==> config.mk <==
export PLATFORM = ihp-sg13g2
export DESIGN_NAME = exec_regs_dmem_flat
export DESIGN_NICKNAME = d
export VERILOG_FILES = /design/src/rtl/exec_regs_dmem_if.sv /design/src/rtl/exec_regs_dmem.sv /design/src/flat_wrapper.sv
export SDC_FILE = /design/constraint.sdc
export NUM_CORES = 1
export LEC_CHECK = 0
export ABC_AREA = 1
export BUFFER_PORTS_ARGS = -buffer_cell sg13g2_buf_2
export CAP_MARGIN = 20
export CELL_PAD_IN_SITES_DETAIL_PLACEMENT = 0
export CELL_PAD_IN_SITES_GLOBAL_PLACEMENT = 1
export CORE_MARGIN = 35
export CORE_UTILIZATION = 53
export DETAILED_ROUTE_END_ITERATION = 7
export GPL_TIMING_DRIVEN = 0
export PLACE_DENSITY = 0.95
export SLEW_MARGIN = 20
export SYNTH_ARGS = -nofsm -noshare
export SYNTH_HDL_FRONTEND = slang
export SYNTH_SLANG_ARGS = --single-unit
==> constraint.sdc <==
create_clock -name clk -period 14 [get_ports clk]
set_clock_uncertainty 0.15 [all_clocks]
set_input_delay 3.5 -clock clk [delete_from_list [all_inputs] [get_ports clk]]
set_output_delay 3.5 -clock clk [all_outputs]
set_load 0.02 [all_outputs]
==> src/rtl/exec_regs_dmem_if.sv <==
// Bus between decode/control and the execute/storage slice of the 8-bit datapath.
// The control unit is the master; the datapath slice is the slave.
interface exec_regs_dmem_if;
    logic       reg_write_en;
    logic [2:0] reg_write_dest;
    logic [2:0] reg_read_addr_1;
    logic [2:0] reg_read_addr_2;
    logic [7:0] reg_read_data_1;
    logic [7:0] reg_read_data_2;
    logic       alu_src;
    logic [7:0] imm;
    logic [2:0] alu_control;
    logic [7:0] alu_result;
    logic       zero;
    logic       mem_write;
    logic       mem_read;
    logic [7:0] mem_read_data;
    logic [7:0] reg_write_data;
    logic       mem_to_reg;

    modport master (
        output reg_write_en, reg_write_dest, reg_read_addr_1, reg_read_addr_2,
               alu_src, imm, alu_control, mem_write, mem_read, mem_to_reg,
        input  reg_read_data_1, reg_read_data_2, alu_result, zero,
               mem_read_data, reg_write_data
    );

    modport slave (
        input  reg_write_en, reg_write_dest, reg_read_addr_1, reg_read_addr_2,
               alu_src, imm, alu_control, mem_write, mem_read, mem_to_reg,
        output reg_read_data_1, reg_read_data_2, alu_result, zero,
               mem_read_data, reg_write_data
    );
endinterface

==> src/rtl/exec_regs_dmem.sv <==
// Execute/storage slice: 8x8 register file, 8-bit ALU and data memory.
// All reads and outputs are combinational; register and memory writes commit on the clock edge.
module exec_regs_dmem #(
    parameter int DMEM_DEPTH = 16
) (
    input  logic              clk,
    input  logic              rst,
    exec_regs_dmem_if.slave   bus
);
    localparam int AW = (DMEM_DEPTH > 1) ? $clog2(DMEM_DEPTH) : 1;

    logic [7:0]    regs_q [8];
    logic [7:0]    mem_q  [DMEM_DEPTH];
    logic [7:0]    rd1;
    logic [7:0]    rd2;
    logic [7:0]    alu_b;
    logic [7:0]    alu_res;
    logic [AW-1:0] mem_addr;
    logic [7:0]    mem_rdata;
    logic [7:0]    wb_data;

    assign rd1 = regs_q[bus.reg_read_addr_1];
    assign rd2 = regs_q[bus.reg_read_addr_2];

    always_comb begin
        alu_b   = bus.alu_src ? bus.imm : rd2;
        alu_res = 8'h00;
        case (bus.alu_control)
            3'b000: alu_res = rd1 + alu_b;
            3'b001: alu_res = rd1 - alu_b;
            3'b010: alu_res = ~rd1;
            3'b011: alu_res = (alu_b >= 8'd8) ? 8'h00 : (rd1 << alu_b[2:0]);
            3'b100: alu_res = (alu_b >= 8'd8) ? 8'h00 : (rd1 >> alu_b[2:0]);
            3'b101: alu_res = rd1 & alu_b;
            3'b110: alu_res = rd1 | alu_b;
            3'b111: alu_res = (rd1 < alu_b) ? 8'h01 : 8'h00;
            default: alu_res = 8'h00;
        endcase
    end

    // Upper address bits are dropped, so addresses alias modulo DMEM_DEPTH.
    assign mem_addr  = alu_res[AW-1:0];
    assign mem_rdata = bus.mem_read ? mem_q[mem_addr] : 8'h00;
    assign wb_data   = bus.mem_to_reg ? mem_rdata : alu_res;

    always_ff @(posedge clk or posedge rst) begin
        if (rst) begin
            for (int i = 0; i < 8; i++) regs_q[i] <= 8'h00;
        end else if (bus.reg_write_en) begin
            regs_q[bus.reg_write_dest] <= wb_data;
        end
    end

    always_ff @(posedge clk or posedge rst) begin
        if (rst) begin
            for (int i = 0; i < DMEM_DEPTH; i++) mem_q[i] <= 8'h00;
        end else if (bus.mem_write) begin
            mem_q[mem_addr] <= rd2;
        end
    end

    assign bus.reg_read_data_1 = rd1;
    assign bus.reg_read_data_2 = rd2;
    assign bus.alu_result      = alu_res;
    assign bus.zero            = (alu_res == 8'h00);
    assign bus.mem_read_data   = mem_rdata;
    assign bus.reg_write_data  = wb_data;
endmodule

==> src/flat_wrapper.sv <==
// flat-port wrapper written by rule: the top's interface ports become plain ports
module exec_regs_dmem_flat 
#(
    parameter int DMEM_DEPTH = 16
)
  (clk, rst, bus_reg_write_en, bus_reg_write_dest, bus_reg_read_addr_1, bus_reg_read_addr_2, bus_alu_src, bus_imm, bus_alu_control, bus_mem_write, bus_mem_read, bus_mem_to_reg, bus_reg_read_data_1, bus_reg_read_data_2, bus_alu_result, bus_zero, bus_mem_read_data, bus_reg_write_data);
  exec_regs_dmem_if bus_i ();
  input  logic clk;
  input  logic rst;
  input wire logic [$bits(bus_i.reg_write_en)-1:0] bus_reg_write_en;
  input wire logic [$bits(bus_i.reg_write_dest)-1:0] bus_reg_write_dest;
  input wire logic [$bits(bus_i.reg_read_addr_1)-1:0] bus_reg_read_addr_1;
  input wire logic [$bits(bus_i.reg_read_addr_2)-1:0] bus_reg_read_addr_2;
  input wire logic [$bits(bus_i.alu_src)-1:0] bus_alu_src;
  input wire logic [$bits(bus_i.imm)-1:0] bus_imm;
  input wire logic [$bits(bus_i.alu_control)-1:0] bus_alu_control;
  input wire logic [$bits(bus_i.mem_write)-1:0] bus_mem_write;
  input wire logic [$bits(bus_i.mem_read)-1:0] bus_mem_read;
  input wire logic [$bits(bus_i.mem_to_reg)-1:0] bus_mem_to_reg;
  output wire logic [$bits(bus_i.reg_read_data_1)-1:0] bus_reg_read_data_1;
  output wire logic [$bits(bus_i.reg_read_data_2)-1:0] bus_reg_read_data_2;
  output wire logic [$bits(bus_i.alu_result)-1:0] bus_alu_result;
  output wire logic [$bits(bus_i.zero)-1:0] bus_zero;
  output wire logic [$bits(bus_i.mem_read_data)-1:0] bus_mem_read_data;
  output wire logic [$bits(bus_i.reg_write_data)-1:0] bus_reg_write_data;
  assign bus_i.reg_write_en = bus_reg_write_en;
  assign bus_i.reg_write_dest = bus_reg_write_dest;
  assign bus_i.reg_read_addr_1 = bus_reg_read_addr_1;
  assign bus_i.reg_read_addr_2 = bus_reg_read_addr_2;
  assign bus_i.alu_src = bus_alu_src;
  assign bus_i.imm = bus_imm;
  assign bus_i.alu_control = bus_alu_control;
  assign bus_i.mem_write = bus_mem_write;
  assign bus_i.mem_read = bus_mem_read;
  assign bus_i.mem_to_reg = bus_mem_to_reg;
  assign bus_reg_read_data_1 = bus_i.reg_read_data_1;
  assign bus_reg_read_data_2 = bus_i.reg_read_data_2;
  assign bus_alu_result = bus_i.alu_result;
  assign bus_zero = bus_i.zero;
  assign bus_mem_read_data = bus_i.mem_read_data;
  assign bus_reg_write_data = bus_i.reg_write_data;
  exec_regs_dmem #(.DMEM_DEPTH(DMEM_DEPTH)) u_core (.clk(clk), .rst(rst), .bus(bus_i));
endmodule
==> results.md, run 1 <==
* Status: finished with violations
* Failing checks: fanout limit
* Worst-Skew Late Latency at 0.38 ns
* Gpl congestion at 0.519
* Final #Nets at 1,919
* Fmax at 85.6 MHz
* Tap cells at 0
* Final Critical Period at 11.68 ns
* Routed wl Metal4 at 3480 um
* Routed vias at 12,400
* Post-placement setup slack at 2.39 ns
* Critical path endpoint category: output port
* Vert. Die Dim at 277 um
* Final WS setup at 2.32 ns
* Post-route DRC violation count at 0
* Placed Cells at 1,841
* Number of global-route vias before repair at 12,100
* Die area at 76,800 um2
* CTS root buf: buf_8
* Clock buffer depth at 3
* Commonest non-fill, non-tap cells in the layout: nand2_1, o21ai_1, dfrbpq_1
* CTS Sinks at 192
* Starting Density at 53.9%
* Metal2 WL at 27,700 um
* Proportion of layout cells with a drive suffix above 1 at 19.7%
* Hold Crit Start: u_core.mem_q[71]$_DFFE_PP0P_
* DR WL Metal3 at 26,700 um
* Final core utilization at 61.1%
* I/O pin count at 68
* Worst-path clk slew at 0.03 ns
* Max-Cap Viols at 0
* Syn Nets at 1,665
* Synth area leaders: dfrbpq_1, nand2_1, o21ai_1
* Avg Cell Area, Syn at 13.9 um2
* Max-fanout violation count at 1
* Worst Max-Slew Pin Slew at 0.616 ns
* Cell variety after synth at 34
* Critical path's most frequent cell: buf_1
* LEAKAGE at 1.18 uW
* Wire length of the first global-routing pass at 86,900 um
* Slew HR at 75.4%
* Crit path DAT at 8.03 ns
* TritonCTS Buffers at 49
* Share of the synthesized area in the top cell type at 41.4%
* Mapped Area at 22,700 um2
* Worst-path maximum fanout at 8
* Via-to-Cell Ratio at 6.57
* Post-CTS Setup Bufs at 0
* Remaining global-route overflow at 0
* VDD IR max at 2.84 mV
* H-tree levels at 5
* Setup TNS at 0 ns
* Final critical-path share of the clock period at 83.5%
* DR WL/cell at 30.7 um
* Post-route insts no fill at 1,890
* Pwr dens at 80.2 nW/um2
* Worst min-delay path class: flop to flop
* Hold Vio Cnt, Final at 0
* CP max-delay cell: buf_1
* Sequential-to-total area share from yosys stat at 41.4%
* Synth Register Bits at 192
* Initial DRC count at 864
* Worst Setup Start Kind: input port
* IO Port Bufs at 56
* Die X at 277 um
* Core area at 42,200 um2
* Primary FF master, synth: dfrbpq_1
* WL final at 58,000 um
* RR Startpoint: u_core.regs_q[1]$_DFFE_PP0P_
* Worst EP required at 10.35 ns
* GRT Util Overall at 9.76%
* Initial antenna violation count at 0
* Largest net degree at the start of global routing at 17
* Post-CTS Hold Buffers at 0
* CP Launch Point: bus_reg_read_addr_2[2]
* RSZ-0062 raised after global routing: no
* Area leader, netlist: dfrbpq_1
* Fin. max-slew vios at 0
* Kind of critical path: input port to output port
* Final setup fails at 0
* Drt first pass iters at 5
* ANT cells at 0
* CTS tree: built
* Layout area overhead at 13.5%
* Number of nets with antenna violations after routing at 0
* YS warnings at 1
* CP max stage delay at 0.26 ns
* Post-CTS Resized at 0
* Post-Synthesis Cells at 1,638
* Commonest non-fill, non-tap cell in the layout: nand2_1
* Dpl hpwl at 47,000 um
* # rows at 54
==> sequential cells by signal, summed over array words and instances, names as in the netlist <==
register,cells
u_core.mem_q,128
u_core.regs_q,64
==> power by group <==
group	internal, uW	switching [uW]	total [uW]
Clock	339	176	516
Sequential	1010	70.6	1080
Combinational	179	298	478
==> through the flow <==
stage          hold slack (ns)  power [uW]  cell area [um2]
2_1_floorplan            0.118        1390            22700
3_3_place_gp             0.127        1520            23200
3_5_place_dp             0.131        1550            24300
4_1_cts                  0.141        2060            25800
5_1_grt                  0.150        2150            25800
6_report                 0.140        2070            25800
==> cells in the mapped netlist, types with 23 or more instances <==
cell type and n:
nand4_1 58, nand3_1 138, buf_4 44, nand2_2 101, o21ai_1 196, nor2_1 75, buf_2 31, nand2_1 446
inv_1 90, buf_8 23, nor2_2 39, a21oi_1 86, dfrbpq_1 192
==> worst max-delay path, delay by kind of cell <==
kind | cells | cell delay (ns)
buffers and inverters | 19 | 2.66
and+or+nand+nor | 15 | 1.50
AOI/OAI and AO/OA | 3 | 0.36
==> cell families after synthesis <==
group | synth area share [%]
simple gates | 34.2
compound gates | 12.7
buf+inv | 11.6
flops | 41.4
xor+xnor | 0.0638
==> layout make-up <==
class                   count  area (um2)
plain buffers             121        2050
clock buffers              49        1500
fillers                  2295       16400
inverters                 101         599
multi-input cells        1224       10700
flip-flops and latches    192        9410
repair buffers            203        1570
==> routing by layer <==
layer   GRT usage [%]  part of all wire, %  vias to the layer above
Metal1              -                    -                     6061
Metal2           23.3                   48                     5787
Metal3           16.2                   46                      561
Metal4          0.238                  6.0                       14
Metal5              0                 0.22                        -
==> path summary, 6_finish.rpt <==
path                                                 to  slack, ns  depth (start not counted)
setup / recovery                  bus_reg_write_data[3]       2.32                         37
hold / removal             u_core.mem_q[71]$_DFFE_PP0P_       0.14                          2
setup reg to reg           u_core.regs_q[5]$_DFFE_PP0P_       9.65                         39
hold reg to reg            u_core.mem_q[71]$_DFFE_PP0P_       0.14                          2
max in group asynchronous  u_core.mem_q[60]$_DFFE_PP0P_       9.14                          7
min in group asynchronous  u_core.mem_q[55]$_DFFE_PP0P_       3.63                          4
(Power assumes the default switching activity.)
==> run 2, diff against run 1 <==
- CORE_UTILIZATION: 53 -> 49
- PLACE_DENSITY: 0.95 -> 0.89
- clock period: 14 -> 10.89 ns (I/O delays scaled with it)
==> run 2 against run 1 <==
  * Cell area is the same
  * Worst setup slack got worse by 1.7 ns
  * Via count up 0.84%
  * Core utilization is 4.4 points lower
  * Largest cell class unchanged
  * Combinational power increased by 29%
  * The run still ends with fanout limit unresolved
  * Highest routed layer unchanged
==> results.md, run 2 (synthesis results as in run 1) <==
* Max-fanout violation count at 1 (unchanged)
* Worst-path maximum fanout at 8 (unchanged)
* WL final at 60,200 um (+3.8%)
* Hold path cells at 2 (unchanged)
* Kind of critical path: input port to output port
* Core area at 45,500 um2 (+7.8%)
* I/O pin count at 68 (unchanged)
* Routing usage on Metal3 at 15.9% (-0.25 points)
* Top Usage Layer GRT: Metal2
* RR Startpoint: u_core.regs_q[9]$_DFFE_PP0P_
* Worst Max-Slew Pin Slew at 0.625 ns (+0.00898 ns)
* DR WL/cell at 31.8 um (+3.8%)
* Final critical-path share of the clock period at 93.9%
* CP max-delay cell: buf_1
* Starting Density at 50.0% (-3.9 points)
* Worst-path clk slew at 0.03 ns (about the same)
* Clock buffer depth at 3 (unchanged)
* Largest net degree at the start of global routing at 17 (unchanged)
* Commonest non-fill, non-tap cell in the layout: nand2_1
* Failing checks: fanout limit
* Hold Vio Cnt, Final at 0 (unchanged)
* Proportion of layout cells with a drive suffix above 1 at 19.7% (unchanged)
* Routed wl Metal4 at 3530 um (+1.3%)
* Worst EP required at 8.02 ns (-2.33 ns)
* Die X at 285 um (+3.0%)
* GR Util Metal2 at 22.5% (-0.82 points)
* Metal4 Track Usage GR at 0.105% (-0.13 points)
* Slew HR at 75.1% (-0.36 points)
* Final setup fails at 0 (unchanged)
* Dpl hpwl at 48,300 um (+2.8%)
* Number of flip-flops in the largest register at 128 (unchanged)
* Vert. Die Dim at 285 um (+3.0%)
* RSZ-0062 raised after global routing: no
* Number of global-route vias before repair at 12,200 (+1.5%)
* Metal2 WL at 28,600 um (+3.4%)
* Wire length of the first global-routing pass at 88,800 um (+2.2%)
* Worst Setup Start Kind: input port
* Largest Register: u_core.mem_q
* Registers with the most flip-flops: u_core.mem_q: 128 flops, u_core.regs_q: 64 flops
* Commonest non-fill, non-tap cells in the layout: nand2_1, o21ai_1, dfrbpq_1
* GRT Util Overall at 9.48% (-0.28 points)
* Post-CTS Setup Bufs at 0 (unchanged)
* Final #Nets at 1,919 (unchanged)
* DR WL Metal3 at 28,000 um (+4.9%)
* Number of nets with antenna violations after routing at 0 (unchanged)
* Worst min-delay path class: flop to flop
* Remaining global-route overflow at 0 (unchanged)
* Post-CTS Resized at 0 (unchanged)
* Gpl congestion at 0.515 (-0.75%)
* R2r endpoint: u_core.regs_q[6]$_DFFE_PP0P_
* # rows at 56 (+3.7%)
* Crit-path leading delay family: buffers and inverters
* Final Critical Period at 10.23 ns
* Critical path endpoint category: output port
* Setup TNS at 0 ns (unchanged)
* H-tree levels at 5 (unchanged)
* Hold Crit Start: u_core.mem_q[20]$_DFFE_PP0P_
* IO Port Bufs at 56 (unchanged)
* Routed vias at 12,500 (+0.84%)
* Post-CTS Hold Buffers at 0 (unchanged)
* Placed Cells at 1,841 (unchanged)
* VDD IR max at 1.85 mV (-35%)
* TritonCTS Buffers at 49 (unchanged)
* Status: finished with violations
* Initial DRC count at 872 (+0.93%)
* WHS Endpoint: u_core.mem_q[20]$_DFFE_PP0P_
* CTS tree: built
* Tap cells at 0 (unchanged)
* LEAKAGE at 1.39 uW (+17%)
* CTS root buf: buf_8
* Max-Cap Viols at 0 (unchanged)
* WP buf/inv at 19 (unchanged)
* Drt first pass iters at 4 (-1)
* Fin. max-slew vios at 0 (unchanged)
* Worst-Skew Late Latency at 0.37 ns (about the same)
* Number of cells on the worst reg-to-reg path at 39 (unchanged)
* CTS Sinks at 192 (unchanged)
* Post-route insts no fill at 1,890 (unchanged)
* CP max stage delay at 0.27 ns (about the same)
* Die area at 81,500 um2 (+6.1%)
* Initial antenna violation count at 0 (unchanged)
* ANT cells at 0 (unchanged)
* Via-to-Cell Ratio at 6.63 (+0.84%)
* Layout area overhead at 13.5% (unchanged)
* Pwr dens at 103 nW/um2 (+29%)
* Critical path's most frequent cell: buf_1
* Fmax at 97.8 MHz
* Crit path DAT at 7.36 ns (-0.67 ns)
* Post-route DRC violation count at 0 (unchanged)
* Register-to-Register Setup Slack at 6.44 ns (-3.21 ns)
## run 2: cell counts in the layout (fill, tap and decap cells not counted)
No cell type changed its count.
## run 2: report_power, final
| part | total [uW] | switching (uW) | internal [uW] |
|---|---|---|---|
| combinational | 619 | 388 | 231 |
| clock | 664 | 227 | 436 |
| sequential | 1380 | 91.6 | 1290 |
## run 2: worst max path at each step
stage | depth (start not counted) | endpoint | from | slack (ns)
2_1_floorplan | 24 | bus_zero | bus_reg_read_addr_2[2] | 3.11
3_3_place_gp | 29 | bus_reg_write_data[5] | bus_reg_read_addr_2[2] | 2.31
3_5_place_dp | 37 | bus_reg_write_data[4] | bus_reg_read_addr_2[2] | 0.75
4_1_cts | 37 | bus_reg_write_data[4] | bus_reg_read_addr_2[2] | 0.74
5_1_grt | 37 | bus_reg_write_data[4] | bus_reg_read_addr_2[2] | 0.30
6_report | 37 | bus_reg_write_data[4] | bus_reg_read_addr_2[2] | 0.66
## run 2: layout make-up
cell class / instances / area (um2)
inverters: 101 / 599
multi-input cells: 1224 / 10700
flip-flops and latches: 192 / 9410
repair buffers: 203 / 1570
fillers: 2561 / 19700
plain buffers: 121 / 2050
clock buffers: 49 / 1500
## run 2: through the flow
stage | utilization (%) | power (uW) | setup slack, ns | hold slack, ns | instance area [um2]
floorplan | - | 1780 | 3.11 | 0.118 | 22700
global placement | 51.1 | 1960 | 2.31 | 0.127 | 23200
detailed placement | 53.4 | 1990 | 0.748 | 0.131 | 24300
CTS | 56.7 | 2650 | 0.736 | 0.140 | 25800
global route | 56.7 | 2760 | 0.295 | 0.144 | 25800
finish | 56.7 | 2670 | 0.662 | 0.139 | 25800
## run 2: layer usage
layer | up-vias | share of wire (%)
Metal5 | - | 0.086
Metal4 | 8 | 5.9
Metal3 | 557 | 46
Metal2 | 5901 | 48
Metal1 | 6061 | -
## run 2: worst reg2reg max path, delay by kind of cell, from the launching register on
kind	cells	stage delay [ns]
buf+inv	11	1.68
flops	1	0.18
simple gates	28	2.31
==> run 3, diff against run 2 <==
- HOLD_SLACK_MARGIN: not set -> 0.02
- PLACE_DENSITY: 0.89 -> not set
- PLACE_DENSITY_LB_ADDON: not set -> 0.1
==> run 3 against run 2 <==
  * The run still ends with fanout limit unresolved
  * Critical path type unchanged
  * Clock-buffer cell count did not move
  * Final cell count barely moved
  * Highest routed layer unchanged
  * First-iteration DRC count increased by 6.4%
  * Die area is the same
  * Critical endpoint is now bus_reg_write_data[3]
  * Fmax down 0.90%
  * Critical path depth up 2
==> results.md, run 3 (synthesis results as in run 1) <==
* Critical path's most frequent cell: buf_1
* Crit path DAT at 7.45 ns (+0.09 ns)
* Fin. max-slew vios at 0 (unchanged)
* Failing checks: fanout limit
* Worst Max-Slew Pin Slew at 0.653 ns (+0.0280 ns)
* I/O pin count at 68 (unchanged)
* Number of global-route vias before repair at 12,200 (-0.68%)
* WL final at 61,600 um (+2.3%)
* DR WL/cell at 32.6 um (+2.4%)
* CTS root buf: buf_8
* Commonest non-fill, non-tap cells in the layout: nand2_1, o21ai_1, dfrbpq_1
* Total chip power at 2660 uW (-0.20%)
* Worst Setup Start Kind: input port
* Register-to-Register Setup Slack at 6.46 ns (+0.02 ns)
* Proportion of layout cells with a drive suffix above 1 at 19.7% (about the same)
* Registers with the most flip-flops: u_core.mem_q: 128 flops, u_core.regs_q: 64 flops
* Core area at 45,500 um2 (unchanged)
* Status: finished with violations
* Number of cells on the worst reg-to-reg path at 39 (unchanged)
* CP max stage delay at 0.28 ns (about the same)
* Hold Vio Cnt, Final at 0 (unchanged)
* Number of nets with antenna violations after routing at 0 (unchanged)
* Layout area overhead at 13.5% (about the same)
* Remaining global-route overflow at 0 (unchanged)
* Final setup fails at 0 (unchanged)
* Pwr dens at 103 nW/um2 (-0.17%)
* CTS Sinks at 192 (unchanged)
* Final critical-path share of the clock period at 94.8% (+0.85 points)
* Die X at 285 um (unchanged)
* CP Launch Point: bus_reg_read_addr_2[2]
* Max-Cap Viols at 0 (unchanged)
* Post-CTS Setup Bufs at 0 (unchanged)
* RR Startpoint: u_core.regs_q[9]$_DFFE_PP0P_
* Die area at 81,500 um2 (unchanged)
* Number of flip-flops in the largest register at 128 (unchanged)
* Post-route DRC violation count at 0 (unchanged)
* Worst min-delay path class: flop to flop
* Routed vias at 12,400 (-1.2%)
* Hold Crit Start: u_core.mem_q[82]$_DFFE_PP0P_
* Worst-path clk slew at 0.03 ns (about the same)
* Initial DRC count at 928 (+6.4%)
* # rows at 56 (unchanged)
* Largest Register: u_core.mem_q
* LEAKAGE at 1.38 uW (-0.58%)
* Tap cells at 0 (unchanged)
* Wire length of the first global-routing pass at 90,000 um (+1.3%)
* Hold path cells at 2 (unchanged)
* CTS tree: built
* Design Area, Final at 25,800 um2 (about the same)
* CP max-delay cell: buf_1
* Largest net degree at the start of global routing at 17 (unchanged)
* RSZ-0062 raised after global routing: no
* Critical path endpoint category: output port
* Worst-Skew Late Latency at 0.38 ns (about the same)
* Kind of critical path: input port to output port
* Setup TNS at 0 ns (unchanged)
* TritonCTS Buffers at 49 (unchanged)
* Commonest non-fill, non-tap cell in the layout: nand2_1
* VDD IR max at 2.60 mV (+40%)
* H-tree levels at 5 (unchanged)
* Max-fanout violation count at 1 (unchanged)
* GRT Util Overall at 9.77% (+0.29 points)
* Slew HR at 74.0% (-1.1 points)
* Via-to-Cell Ratio at 6.55 (-1.1%)
* Worst-path maximum fanout at 8 (unchanged)
* Gpl congestion at 0.516 (+0.23%)
* Clock buffer depth at 3 (unchanged)
* ANT cells at 0 (unchanged)
* Initial antenna violation count at 0 (unchanged)
* Final #Nets at 1,918 (-0.052%)
* Dpl hpwl at 49,700 um (+2.9%)
* Worst EP required at 8.02 ns (about the same)
* Post-CTS Hold Buffers at 0 (unchanged)
* Post-DP Area at 24,300 um2 (about the same)
* Drt first pass iters at 5 (+1)
* IO Port Bufs at 56 (unchanged)
* Post-CTS Resized at 0 (unchanged)
* Final Critical Period at 10.32 ns (+0.0927 ns)
* Fmax at 96.9 MHz (-0.90%)
* Starting Density at 50.0% (unchanged)
* Vert. Die Dim at 285 um (unchanged)
run 3: worst paths after layout:
| check | end |
|---|---|
| worst max-delay path | bus_reg_write_data[3] |
| worst min-delay path | u_core.mem_q[82]$_DFFE_PP0P_ |
| worst max register to register | u_core.regs_q[55]$_DFFE_PP0P_ |
| worst min register to register | u_core.mem_q[82]$_DFFE_PP0P_ |
| max in group asynchronous | u_core.regs_q[28]$_DFFE_PP0P_ |
| min in group asynchronous | u_core.mem_q[97]$_DFFE_PP0P_ |
run 3: cell type report:
type,count,area [um2]
Sequential cell,192,9410
Clock buffer,49,1500
Timing Repair Buffer,202,1570
Buffer,121,2050
Multi-Input combinational cell,1224,10700
Inverter,101,599
Fill cell,2609,19700
run 3: through the flow:
step                utilization [%]  setup slack, ns  hold slack, ns  cells
floorplan                         -             3.11           0.118   1638
global placement               51.1             2.21           0.127   1694
detailed placement             53.4            0.606           0.131   1840
CTS                            56.7            0.588           0.140   1889
global route                   56.7            0.133           0.151   1889
finish                         56.7            0.570           0.139   1889
run 3: power by group:
part | internal [uW] | switching (uW) | total, uW
registers | 1290 | 86.8 | 1380
logic | 231 | 386 | 616
clock network | 436 | 229 | 666
run 3: per-layer routing:
layer / vias up / GRT usage [%] / wire [um]
Metal1: 6042 / - / -
Metal2: 5843 / 23.9 / 30600
Metal3: 482 / 15.7 / 27300
Metal4: 12 / 0.241 / 3590
Metal5: - / 0 / 79
run 3: worst max-delay path, delay by kind of cell:
family | cells | cell delay (ns)
AO/OA/AOI/OAI | 4 | 0.45
AND/OR/NAND/NOR | 16 | 1.56
buffers and inverters | 19 | 2.72
